`src/rtl/k_fifo2_ctrl.sv`:
```
// Handshake sequencer for a 2-entry dual-port RAM: pointer pair with wrap bit, full/empty/count.
// Optional sticky overflow/underflow flags when K_FIFO2_ERR_FLAG_EN is defined.
module k_fifo2_ctrl #(
    parameter int data_size = 8,
    parameter int depth     = 2
) (
    input  logic                 clk,
    input  logic                 rst,
    input  logic                 in_valid,
    output logic                 in_ready,
    input  logic [data_size-1:0] in_data,
    output logic                 out_valid,
    input  logic                 out_ready,
    output logic [data_size-1:0] out_data,
    output logic [data_size-1:0] ram_d,
    output logic                 ram_wen,
    output logic                 ram_waddr,
    output logic                 ram_raddr,
    input  logic [data_size-1:0] ram_q,
    output logic                 full,
    output logic                 empty,
    output logic [1:0]           count
`ifdef K_FIFO2_ERR_FLAG_EN
    ,
    output logic                 ovf,
    output logic                 unf
`endif
);

    generate
        if (depth != 2) begin : g_bad_depth
            $error("k_fifo2_ctrl: depth must be 2");
        end
    endgenerate

    // Bit 0 addresses the RAM, bit 1 distinguishes full from empty when addresses match.
    logic [1:0] wptr_reg, wptr_next;
    logic [1:0] rptr_reg, rptr_next;
    logic       push;
    logic       pop;

    always_comb begin
        empty     = (wptr_reg == rptr_reg);
        full      = (wptr_reg[0] == rptr_reg[0]) && (wptr_reg[1] != rptr_reg[1]);
        count     = wptr_reg - rptr_reg;
        in_ready  = !full;
        out_valid = !empty;
        push      = in_valid && in_ready;
        pop       = out_valid && out_ready;
        wptr_next = wptr_reg + {1'b0, push};
        rptr_next = rptr_reg + {1'b0, pop};
    end

    // Mask the write strobe during reset so a held in_valid cannot corrupt RAM.
    assign ram_wen   = push && !rst;
    assign ram_waddr = wptr_reg[0];
    assign ram_raddr = rptr_reg[0];
    assign ram_d     = in_data;
    assign out_data  = ram_q;

    always_ff @(posedge clk or posedge rst) begin
        if (rst) begin
            wptr_reg <= 2'd0;
            rptr_reg <= 2'd0;
        end else begin
            wptr_reg <= wptr_next;
            rptr_reg <= rptr_next;
        end
    end

`ifdef K_FIFO2_ERR_FLAG_EN
    logic ovf_reg;
    logic unf_reg;

    always_ff @(posedge clk or posedge rst) begin
        if (rst) begin
            ovf_reg <= 1'b0;
            unf_reg <= 1'b0;
        end else begin
            if (in_valid && full)
                ovf_reg <= 1'b1;
            if (out_ready && empty)
                unf_reg <= 1'b1;
        end
    end

    assign ovf = ovf_reg;
    assign unf = unf_reg;
`endif

endmodule

```
`config.mk`:
```
export PLATFORM = ihp-sg13g2
export DESIGN_NAME = k_fifo2_ctrl
export DESIGN_NICKNAME = d
export VERILOG_FILES = /design/src/rtl/k_fifo2_ctrl.sv
export SDC_FILE = /design/constraint.sdc
export NUM_CORES = 1
export LEC_CHECK = 0
export ABC_AREA = 1
export BUFFER_PORTS_ARGS = -buffer_cell sg13g2_buf_2
export CAP_MARGIN = 40
export CELL_PAD_IN_SITES_DETAIL_PLACEMENT = 1
export CELL_PAD_IN_SITES_GLOBAL_PLACEMENT = 1
export CORE_AREA = 18 18 81 84
export DETAILED_ROUTE_END_ITERATION = 8
export DIE_AREA = 0 0 99 102
export PLACE_DENSITY = 0.61
export SLEW_MARGIN = 20
export SYNTH_ARGS = -nofsm -noshare
export SYNTH_HDL_FRONTEND = slang
export SYNTH_SLANG_ARGS = --single-unit
```
`constraint.sdc`:
```
create_clock -name clk -period 1 [get_ports clk]
set_input_delay 0.15 -clock clk [delete_from_list [all_inputs] [get_ports clk]]
set_output_delay 0.15 -clock clk [all_outputs]
set_load 0.05 [all_outputs]
```
[Word-level counts from Yosys, hierarchy flattened]
Cells that the tools add are included.
Cells by class
  add/sub/neg operators: 3
  multiply operators: 0
  div/mod/pow operators: 0
  $lt $le $gt $ge: 0
  equality and inequality tests: 3
  shift operators: 0
  mux-type cells: 0
  bitwise gates (word level): 0
  reductions and logical operators: 7
Operators by type and width (count)
  adder 2 x 1 -> 2 bit: 2
  logical AND 1 bit: 4
  logical NOT 1 bit: 3
  == test 2 bit: 1
  subtractor 2 bit: 1
  == test 1 bit: 1
  != test 1 bit: 1
Storage, ports and cells
  flip-flop bits (word level): 4
  bits in latches: 0
  memory bits (writable): 0
  ROM bits: 0
  input bits: 20
  word-level logic and storage cells: 15
  memories: 0

[Logic depth before layout (Yosys ltp)]
Gate-level depths: netlist of the first run.
  word-level depth: 5
  depth in mapped cells: 5
  gate-level depth less buffers: 5

[Worst setup path after synthesis of the first run]
OpenSTA, ideal clock, no wires.
  kind: register to output
  start point: register wptr_reg[0]
  end point: output ram_wen
  arrival: 1.129 ns
  required time: 0.850 ns
  slack: -0.279 ns
  cell stages (with the launch flop): 5
  path buffers: 0
  cells stage by stage: dfrbpq_1 -> xnor2_1 -> nand2_2 -> nand2_2 -> nor2_1
On the way
  cells in the longest elaborated chain, start to end: 5
RTL lines
  start: declaration: line 37  | logic [1:0] wptr_reg, wptr_next;
  start signal: assignment: line 66  | wptr_reg <= wptr_next;
  == test 1 bit: line 44  | full = (wptr_reg[0] == rptr_reg[0]) && (wptr_reg[1] != rptr_reg[1]);
  logical AND 1 bit: line 44
  logical NOT 1 bit: line 46  | in_ready = !full;
  named net in_ready: line 10  | output logic in_ready,
  logical AND 1 bit: line 48  | push = in_valid && in_ready;
  logical AND 1 bit: line 55  | assign ram_wen = push && !rst;
  end: declaration: line 16  | output logic ram_wen,
The timed path passes the listed nets, and every way through them passes these cells.

[Final worst setup path of the first run]
  start point: register wptr_reg[1]
  end point: output count[1]
On the way
  cells in the longest elaborated chain, start to end: 1
RTL lines
  subtractor 2 bit: line 45  | count = wptr_reg - rptr_reg;
  end: declaration: line 22  | output logic [1:0] count
No other way between the ends.

==> results of run 1 <==
-- layout make-up --
class                      instances  area (µm²)
clock buffer                       3        27.2
fill                             319        3300
inverter                           6        36.3
multi-input combinational         20         212
sequential                         4         200
timing repair buffer              26         236
-- logic make-up (layout without fill, tap and decap cells) --
| logic type | count (synthesis) | after routing |
|---|---|---|
| flip-flops | 4 | 4 |
| XOR/XNOR | 5 | 5 |
| buffers and inverters | 22 | 35 |
| AND/OR/NAND/NOR | 14 | 14 |
| AO/OA/AOI/OAI | 1 | 1 |
-- worst max-delay path, delay by kind of cell, from the launching register on --
family | cells | cell delay [ns]
xor gates and xnor gates | 2 | 0.27
buffers and inverters | 1 | 0.16
DFF | 1 | 0.22
-- timing repair --
action / in CTS / in global routing
setup buffers: 2 / 12
endpoints found under the hold margin: 0 / 0
hold buffers: 0 / 0
cloned: 0 / 0
gates resized for setup: 2 / 2
setup endpoints to repair: 1 / 7
pin swaps: 2 / 4
-- synthesized netlist by cell type, drive strengths merged --
cell type / instances / area share [%]
xor2: 1 / 2.6
inv: 6 / 5.9
dfrbpq: 4 / 35
a21oi: 1 / 1.6
nand4: 2 / 3.9
xnor2: 4 / 10
nor2b: 2 / 3.3
nand2: 7 / 11
buf: 16 / 21
nand3: 2 / 3.3
nor2: 1 / 1.3
-- layer usage --
metal | wire (µm) | global-route usage, %
Metal4 | 2 | 0
Metal2 | 730 | 4.51
Metal5 | 0 | 0
Metal3 | 529 | 2.45
-- worst max-delay path by stage --
stage                           to  slack (ns)  cells after the start        start
after global routing       ram_wen       -0.02                      5  rptr_reg[0]
after CTS                  ram_wen       0.009                      5  wptr_reg[0]
after detailed placement   ram_wen        0.11                      5  wptr_reg[0]
after global placement     ram_wen        0.13                      5  wptr_reg[0]
after floorplan            ram_wen       -0.02                      4  wptr_reg[0]
final                     count[1]        0.06                      3  wptr_reg[1]
-- through the flow --
stage | setup TNS [ns] | setup slack (ns)
after floorplan | -0.0431 | -0.0191
after global placement | 0 | 0.128
after detailed placement | 0 | 0.106
after CTS | 0 | 0.00930
after global routing | -0.0520 | -0.0233
final | 0 | 0.0608
==> out/results.txt, run 1 <==
The run finished with clean final reports. The die is 99 µm wide. Leaving out fill and tap cells, the most frequent cell in the layout is buf_1.

The total number of vias was 275. Worst hold endpoint: rptr_reg[1]. Counting instances, the worst hold path has a depth of 3. The final hold violation count is 0. Critical register-to-register path endpoint: rptr_reg[0]. For the final database, setup skew stands at 0.00361 ns.

The iteration count of the initial detailed-routing pass is 2. The largest fanout on the critical path was 4. In this design, the stage delay of the slowest critical-path cell is 0.22 ns. Number of max-fanout violations in the final report: 0. The longest clock path from root to sink contains 2 buffers.

The library cells used most frequently in the layout, excluding fill and tap cells, are buf_1 (14), buf_2 (12), xnor2_1 (4), inv_1 (4), nand2_1 (4). The signal on the critical path passes through xnor2_1 > xnor2_1 > buf_2. The tightest hold path in the finished design has a slack of 0.220 ns. TritonCTS built the clock tree.

The area of the die was 10100 µm². The placeable core region is 4010 µm², and the final critical-path share of the clock period is 93.9%. The number of nets handed over by synthesis was 66.

Summing the areas of all and, or, nand and nor instances in the mapped netlist gives 23.0% of the synthesized area. Buffers inserted during clock tree synthesis total 3. Number of sinks on the clock net: 4. The detail route stage leaves a number of antenna-violating nets equal to 0. Headroom to the max-slew limit came out at 93.9%. The flip-flop and latch count after synthesis is 4, and the max-slew violation total from the final report is 0.

The ratio of routed vias to standard cells was 4.66; the utilization after layout was 17.7%. The tools report the number of diodes as 0. The logs give 0 for the well-tap cell count and 1260 µm for the wire length reported by the detailed router. The number of max-cap violations is 0, and the area share of xor/xnor cells in the synthesized design is 13.1%. Sequential cell area fraction in the yosys report: 35.4%. The clock-pin slew on the worst setup and hold paths was 0.03 ns.

The die extent in y is 102 µm, and the compound-cell area share of the yosys netlist is 1.64%. The tools report the placement row count as 17. The worst setup path is of the flop to primary output kind. For this run, the top clock speed supported by timing is 1060 MHz. By area, the combinational part of the netlist is dominated by buffers and inverters. Compared with the post-synthesis result, the final layout area differs by 28.5%. Data on the critical path arrives at its endpoint at 0.79 ns. For the worst-skew pair, the clock arrives at the later sink with an insertion delay of 0.14 ns.

Type of element capturing the critical path: a primary output. The worst path needs 0.939 ns of the cycle, external delays included. The slew at the pin closest to its max-slew limit came out at 0.152 ns. Setup repair after global routing could not meet its margin everywhere.

45 I/O pins were placed. The congestion estimate from routability-driven global placement came to 0.453. In this run the worst hold path is classified as input pin to flop. The mean instance size in the synthesized netlist is 12.0 µm², and the mux contribution to synthesized area is 0%.

The starting utilization of the core area is 13.8%, and the initial antenna violation count is 0. The number of cells on the worst reg-to-reg path is 6, and the yosys synthesis warning count is 1. The count of H-tree levels built during CTS was 1. CTS placed an instance of buf_2 at the clock tree root. The netlist uses 12 different library cells. The run gives 1710 µm as the first-pass GRT wire length.

After detailed routing, the number of remaining DRC violations is 0. For this run, the post-layout net count is 81. The tools report the cell count after placement as 42. The startpoint of the tightest hold check path was out_ready. Across all register-to-register paths, the minimum setup slack is 0.07 ns. The startpoint identified for the worst register-to-register timing path is wptr_reg[1]. Routed wire length per instance: 21.4 µm.

For this design, the slowest cell found on the critical path is dfrbpq_1. For the number of DRC markers in iteration 0, the log shows 11. The tools report the critical path data required time as 0.85 ns.

Setup violations remaining at the end of the flow were counted as 0. For the aggregate global-route resource usage, the log shows 1.69%. The worst setup path is launched from a flop.

The via count of the first global-routing pass was 278. Entering global routing, the biggest net connects 7 pins. The finished layout holds 59 standard cells, fillers aside. The run gives 46 as the number of standard cells after synthesis. With fillers left out, the area of the finished cells amounts to 711 µm².

Global routing finished with a remaining overflow of 0. Share of post-route cells with drive strength above 1: 39.0%. The critical path's most frequent cell is xnor2_1.

The count of buffers added on input and output ports is 12. The cell area reported after detailed placement is 557 µm². The synthesized netlist occupies a cell area of 553 µm².
Power of run 1 is left out: the tool's default activity adds up to more than one toggle a clock period on the data nets, which glitch-free logic cannot reach.
==> run 2, diff against run 1 <==
--- a/config.mk
+++ b/config.mk
@@ -5,15 +5,14 @@
 export SDC_FILE = /design/constraint.sdc
 export NUM_CORES = 1
 export LEC_CHECK = 0
-export ABC_AREA = 1
 export BUFFER_PORTS_ARGS = -buffer_cell sg13g2_buf_2
 export CAP_MARGIN = 40
 export CELL_PAD_IN_SITES_DETAIL_PLACEMENT = 1
 export CELL_PAD_IN_SITES_GLOBAL_PLACEMENT = 1
-export CORE_AREA = 18 18 81 84
+export CORE_AREA = 22 22 85 88
 export DETAILED_ROUTE_END_ITERATION = 8
-export DIE_AREA = 0 0 99 102
-export PLACE_DENSITY = 0.61
+export DIE_AREA = 0 0 107 110
+export PLACE_DENSITY = 0.62
 export SLEW_MARGIN = 20
 export SYNTH_ARGS = -nofsm -noshare
 export SYNTH_HDL_FRONTEND = slang
==> out/results.txt, run 2 <==
Synthesized netlist net count: 69 (was 66). Mean instance size in the synthesized netlist: 12.1 µm² (was 12.0 µm²). The clock-pin slew on the worst setup and hold paths was 0.03 ns (about the same); the cell count after placement was 48 (was 42).

Share of post-route cells with drive strength above 1: 37.1% (was 39.0%). The minimum setup slack in the final design is -0.0139 ns (was 0.0608 ns), and the number of buffers inserted during clock tree synthesis is 3 (unchanged). Commonest cells post-synth: buf_1 (16), nand2_1 (5), dfrbpq_1 (4), inv_1 (4), nand3_1 (4) (was buf_1 (16), inv_1 (6), dfrbpq_1 (4), nand2_1 (4), xnor2_1 (4)). Commonest non-fill, non-tap cell in the layout: buf_1 (unchanged).

The area of the die is 11800 µm² (was 10100 µm²), and the arrival time at the worst endpoint is 0.86 ns (was 0.79 ns). The run gives 0.85 ns (about the same) as the critical path data required time. Number of sinks on the clock net: 4 (unchanged). CP cell instances: xnor2_1 > nor2_2 > nor3_2 > buf_8 (was xnor2_1 > xnor2_1 > buf_2).

The dominant register cell in the synthesized netlist was dfrbpq_1 (unchanged). The number of DRC markers in iteration 0 is 15 (was 11). For the placeable core region, the log shows 4040 µm² (was 4010 µm²).

Hold-fix buffer count after cts: 0 (unchanged). TritonCTS built the clock tree. The count of final setup violators is 1 (was 0), and the utilization after layout is 19.5% (was 17.7%).

The ratio of routed vias to standard cells was 5.37 (was 4.66). The checks that failed: setup timing. Most frequent cells in the layout: buf_1 (13), buf_2 (12), nand2_1 (5) (was buf_1 (14), buf_2 (12), xnor2_1 (4), inv_1 (4), nand2_1 (4)).

The tools report the aggregate global-route resource usage as 1.86% (was 1.69%). The startpoint-to-endpoint class of the critical path is flop to primary output (unchanged). The largest area contributor in the netlist was dfrbpq_1 (unchanged). The detailed placer's ending HPWL was 1260 µm. The run finished, with violations left. The tools report the buffer type at the clock tree root as buf_2 (unchanged). Die extent in y: 110 µm (was 102 µm). The tools report the startpoint class of the critical path as a flop (unchanged). The logs give 0.14 ns (about the same) for the insertion delay to the later sink of the worst-skew pair and 93.1% (was 93.9%) for the relative max-transition margin. For the worst clock skew on the final layout, the log shows 0.000856 ns (was 0.00361 ns).

The flip-flop and latch count after synthesis works out to 4 (unchanged). Number of cells in the finished layout apart from fillers: 62 (was 59). The wire length reported by the detailed router came out at 1690 µm (was 1260 µm).

Largest net degree at the start of global routing: 9 (was 7). Slew at the pin closest to its max-slew limit: 0.172 ns (was 0.152 ns). The iteration count of the initial detailed-routing pass was 4 (was 2); the final critical-path share of the clock period was 101% (was 93.9%). Slowest cell on the critical path: dfrbpq_2 (was dfrbpq_1). The count of buffering cells on the critical path with inverters included works out to 1 (unchanged). Remaining routing DRC violations: 0 (unchanged). For the number of diodes, the log shows 0 (unchanged).

The largest fanout on the critical path was 5 (was 4); the number of max-fanout violations in the final report was 0 (unchanged). Area contributors post-synth: dfrbpq_1 (33%), buf_1 (20%), nand2_1 (6.1%), nand3_1 (6.1%), xnor2_1 (4.9%) (was dfrbpq_1 (35%), buf_1 (21%), xnor2_1 (10%), inv_1 (5.9%), nand2_2 (5.9%)). The horizontal extent of the die works out to 107 µm (was 99 µm). The area of the mapped netlist is 595 µm² (was 553 µm²), and the leftover overflow at the end of global routing is 0 (unchanged). Via count of the first global-routing pass: 330 (was 278).

The run gives 45 (unchanged) as the top-level port count. The first-pass GRT wire length is 2220 µm (was 1710 µm), and the longest individual stage delay on the worst path is 0.21 ns (was 0.22 ns). The well-tap cell count is 0 (unchanged). For the antenna violation net count after detailed routing, the log shows 0 (unchanged).

The classification of the worst-slack hold path was input pin to flop (unchanged). The max-slew violation total from the final report was 0 (unchanged); the area growth from synthesis to layout was 32.3% (was 28.5%). The number of max-cap violations was 0 (unchanged); the initial antenna violation count was 0 (unchanged). Most common cell in the synthesized netlist: buf_1 (unchanged). The starting utilization of the core area was 14.7% (was 13.8%); the count of distinct cell types in the synthesized netlist was 16 (was 12). The tools report the routability congestion estimate as 0.489 (was 0.453). The gate family responsible for the most delay along the worst path was simple AND/OR/NAND/NOR gates (was XOR/XNOR gates).

The setup TNS after final layout is -0.0139 ns (was 0 ns). For the post-layout net count, the log shows 84 (was 81). The routed wire length on Metal3 came out at 704 µm (was 529 µm).

The worst-case clock buffer depth came out at 2 (unchanged). The type of element capturing the critical path is a primary output (unchanged). The run gives 32.9% (was 35.4%) as the sequential cell area fraction in the yosys report.

The final critical path time including I/O delays and setup is 1.01 ns (was 0.939 ns). The final hold violation count is 0 (unchanged), and the amount of wire on Metal4 after detailed routing is 9 µm (was 2 µm). For the yosys synthesis warning count, the log shows 1 (unchanged).

The area share of the largest cell type after synthesis is 32.9% (was 35.4%). The tools report the highest attainable clock frequency as 986 MHz (was 1060 MHz). Setup repair after global routing could not meet its margin everywhere. The number of standard cells after synthesis was 49 (was 46); the number of port buffers was 12 (unchanged). The detailed-routing wirelength on Metal2 came out at 975 µm (was 730 µm). The logs give 17 (unchanged) for the placement row count and 1 (unchanged) for the count of H-tree levels built during CTS. The routed wire length per instance was 27.2 µm (was 21.4 µm). The tools report the total number of vias as 333 (was 275).
==> run 2: cell count changes in the layout (fill, tap and decap cells not counted), moves of 2 or more <==
| cell | before | now |
|---|---|---|
| nand2_2 | 3 | 0 |
| inv_2 | 2 | 0 |
| xnor2_1 | 4 | 2 |
| buf_4 | 2 | 0 |
| nand3_1 | 2 | 4 |
| dfrbpq_2 | 2 | 4 |
| buf_8 | 1 | 4 |
| nand4_1 | 2 | 0 |
| dfrbpq_1 | 2 | 0 |
| nand3b_1 | 0 | 2 |
| o21ai_1 | 0 | 2 |
==> run 2: kinds of logic after synthesis <==
| kind of cell | after synthesis | synth area share [%] |
|---|---|---|
| XOR/XNOR | 4 | 9.76 |
| AND/OR/NAND/NOR | 17 | 26.5 |
| buffers and inverters | 20 | 23.2 |
| flip-flops | 4 | 32.9 |
| multiplexers | 1 | 3.05 |
| AO/OA/AOI/OAI | 3 | 4.57 |
==> run 2: stage by stage <==
step | setup slack, ns | instance area (µm²) | hold slack, ns
final | -0.0139 | 787 | 0.232
after global routing | -0.0879 | 787 | 0.239
after CTS | 0.0108 | 675 | 0.236
after detailed placement | 0.0449 | 617 | 0.300
after global placement | 0.0834 | 617 | 0.300
after floorplan | -0.530 | 602 | 0.271
==> run 2: routing by layer <==
layer	vias up	global-route usage, %	share of wire [%]
Metal1	170	-	-
Metal5	-	0	0
Metal3	6	3.09	42
Metal4	0	0.163	0.53
Metal2	157	4.33	58
==> run 2: final cells by class <==
type                       count  area [µm²]
clock buffer                   3        27.2
inverter                       4        21.8
fill                         325        3250
timing repair buffer          26         270
multi-input combinational     25         265
sequential                     4         203
==> run 2: worst min-delay path, delay by kind of cell <==
family | cells | cell delay (ns)
buffers and inverters | 1 | 0.07
AND/OR/NAND/NOR | 2 | 0.10
==> run 2: path summary, 6_finish.rpt <==
check	start	end	slack [ns]	depth (start not counted)
worst min-delay path	out_ready	rptr_reg[0]	0.23	3
worst max register to register	wptr_reg[1]	wptr_reg[0]	0.23	4
max in group asynchronous	rst	rptr_reg[0]	0.65	2
worst max-delay path	wptr_reg[1]	ram_wen	-0.01	4
worst min register to register	wptr_reg[0]	rptr_reg[0]	0.35	2
min in group asynchronous	rst	rptr_reg[1]	0.32	2
==> run 2: repair_timing <==
item                                    CTS  global route
pin swaps                                 4             2
endpoints found under the setup margin    5             6
gates cloned                              0             0
gates resized for setup                   5             6
setup buffers                             1            10
Power of run 2 is left out for the same reason.
==> run 3, diff against run 2 <==
--- a/config.mk
+++ b/config.mk
@@ -13,6 +13,7 @@
 export DETAILED_ROUTE_END_ITERATION = 8
 export DIE_AREA = 0 0 107 110
 export PLACE_DENSITY = 0.62
+export SKIP_LAST_GASP = 1
 export SLEW_MARGIN = 20
 export SYNTH_ARGS = -nofsm -noshare
 export SYNTH_HDL_FRONTEND = slang
==> out/results.txt, run 3 (synthesis results as in run 2) <==
The tools report the antenna violation net count after detailed routing as 0 (unchanged). The count of final setup violators is 0 (was 1), and the area of the die is 11800 µm² (unchanged). The share of post-route cells with drive strength above 1 is 37.5% (was 37.1%). The via count of the first global-routing pass was 321 (was 330). The classification of the worst-slack hold path was input pin to flop (unchanged). Setup repair after global routing could not meet its margin everywhere. The run gives 17 (unchanged) as the placement row count.

The buffer type at the clock tree root is buf_2 (unchanged). Final critical-path share of the clock period: 98.0% (was 101%). The aggregate global-route resource usage is 1.84% (was 1.86%).

The run gives 0.83 ns (was 0.86 ns) as the arrival time at the worst endpoint. The launching element of the worst setup path was rptr_reg[1] (was wptr_reg[1]). The type of element capturing the critical path is a primary output (unchanged). The horizontal extent of the die is 107 µm (unchanged). Slowest cell on the critical path: dfrbpq_2 (unchanged). The max-slew violation total from the final report is 0 (unchanged), and the slew at the pin closest to its max-slew limit is 0.170 ns (was 0.172 ns). The total number of vias was 332 (was 333); the register-to-register setup slack was 0.18 ns (was 0.23 ns). The tools report the number of sinks on the clock net as 4 (unchanged).

The largest fanout on the critical path was 4 (was 5); the highest attainable clock frequency was 1020 MHz (was 986 MHz). The startpoint-to-endpoint class of the critical path is flop to primary output (unchanged). For the worst slack at placement, the log shows 0.0449 ns (unchanged). The logs give 20.0% (was 19.5%) for the utilization after layout and 2190 µm (was 2220 µm) for the first-pass GRT wire length.

The logs give 4 (unchanged) for the iteration count of the initial detailed-routing pass and 1260 µm (unchanged) for the detailed placer's ending HPWL. CP cell instances: xnor2_1 > nor2_2 > nor3_2 > buf_8 (unchanged). The number of max-cap violations was 0 (unchanged). The number of stages on the worst setup path was 4 (unchanged); the leftover overflow at the end of global routing was 0 (unchanged). The well-tap cell count was 0 (unchanged). The run gives 0.000852 ns (was 0.000856 ns) as the worst clock skew on the final layout. The run gives 4040 µm² (unchanged) as the placeable core region.

The wire length reported by the detailed router is 1650 µm (was 1690 µm). The ratio of routed vias to standard cells works out to 5.19 (was 5.37). Critical path endpoint: ram_wen (unchanged). The clock-pin slew on the worst setup and hold paths was 0.03 ns (about the same); the final hold violation count was 0 (unchanged).

For the number of max-fanout violations in the final report, the log shows 0 (unchanged). The top-level port count was 45 (unchanged). Routed wire length per instance: 25.8 µm (was 27.2 µm).

For the relative max-transition margin, the log shows 93.2% (was 93.1%). Gate family responsible for the most delay along the worst path: flip-flops (was simple AND/OR/NAND/NOR gates). The run finished with clean final reports. The remaining routing DRC violations came out at 0 (unchanged). The initial antenna violation count was 0 (unchanged). The final critical path time including I/O delays and setup was 0.980 ns (was 1.01 ns); the insertion delay to the later sink of the worst-skew pair was 0.14 ns (about the same). The logs give 2 (unchanged) for the worst-case clock buffer depth and 0.0199 ns (was -0.0139 ns) for the minimum setup slack in the final design. Commonest non-fill, non-tap cell in the layout: buf_1 (unchanged). The number of diodes is 0 (unchanged).

Die extent in y: 110 µm (unchanged). For the number of buffers inserted during clock tree synthesis, the log shows 3 (unchanged). The startpoint class of the critical path is a flop (unchanged). Startpoint of the most critical register-to-register path: rptr_reg[1] (was wptr_reg[1]). TritonCTS built the clock tree.

The largest net degree at the start of global routing was 9 (unchanged); the longest individual stage delay on the worst path was 0.21 ns (about the same). For the number of DRC markers in iteration 0, the log shows 9 (was 15). The cell area reported after detailed placement was 617 µm² (unchanged). The number of port buffers is 12 (unchanged). Most frequent cells in the layout: buf_1 (15), buf_2 (11), nand2_1 (5) (was buf_1 (13), buf_2 (12), nand2_1 (5)).

Area growth from synthesis to layout: 36.0% (was 32.3%). Critical register-to-register path endpoint: wptr_reg[0] (unchanged). Count of buffering cells on the critical path with inverters included: 1 (unchanged).

The number of cells on the worst reg-to-reg path was 5 (was 4); the critical path data required time was 0.85 ns (about the same). The hold-fix buffer count after cts is 0 (unchanged), and the count of H-tree levels built during CTS is 1 (unchanged). For the post-layout net count, the log shows 86 (was 84). The starting utilization of the core area is 14.7% (unchanged).

The tools report the routability congestion estimate as 0.489 (unchanged). The tools report the final standard cell area without fillers as 809 µm² (was 787 µm²).
==> run 3: cell count changes in the layout (fill, tap and decap cells not counted) <==
cell   change
buf_4      +1
buf_1      +2
buf_2      -1
inv_1      -1
inv_2      +1
==> run 3: metrics by stage <==
step	setup TNS, ns	hold slack (ns)	cells
5_1_grt	-0.0685	0.239	64
3_5_place_dp	0	0.300	48
6_report	0	0.231	64
2_1_floorplan	-1.74	0.271	49
3_3_place_gp	0	0.300	48
4_1_cts	-0.00291	0.236	52
==> run 3: timing repair <==
action / CTS / global route
pin swaps: 3 / 4
resized for setup: 4 / 9
endpoints found under the setup margin: 5 / 6
setup buffers: 1 / 12
==> run 3: area by class of cell <==
type | count | area, µm²
clock buffer | 3 | 27.2
timing repair buffer | 28 | 290
inverter | 4 | 23.6
multi-input combinational | 25 | 265
fill | 329 | 3230
sequential | 4 | 203
==> run 3: routing by layer <==
metal,track usage [%],part of all wire (%),vias to the layer above,wire length [µm]
Metal5,0,0,-,0
Metal4,0.163,0.55,0,9
Metal1,-,-,173,-
Metal2,4.33,57,153,936
Metal3,3.03,43,6,703
==> run 3: worst reg2reg max path: stages, from the launching register on <==
cell      delay [ns]
dfrbpq_2        0.21
xnor2_1         0.17
buf_1           0.11
buf_1           0.08
nand3b_1        0.09
nand3_1         0.05
==> run 3: worst min path at each step <==
stage / startpoint / to / slack (ns) / cells past startpoint
final: out_ready / rptr_reg[0] / 0.23 / 3
after floorplan: in_valid / wptr_reg[1] / 0.27 / 2
after global placement: ram_q[1] / out_data[1] / 0.30 / 0
after CTS: out_ready / rptr_reg[0] / 0.24 / 3
after detailed placement: ram_q[1] / out_data[1] / 0.30 / 0
after global routing: out_ready / rptr_reg[0] / 0.24 / 3
Power of run 3 is left out for the same reason.
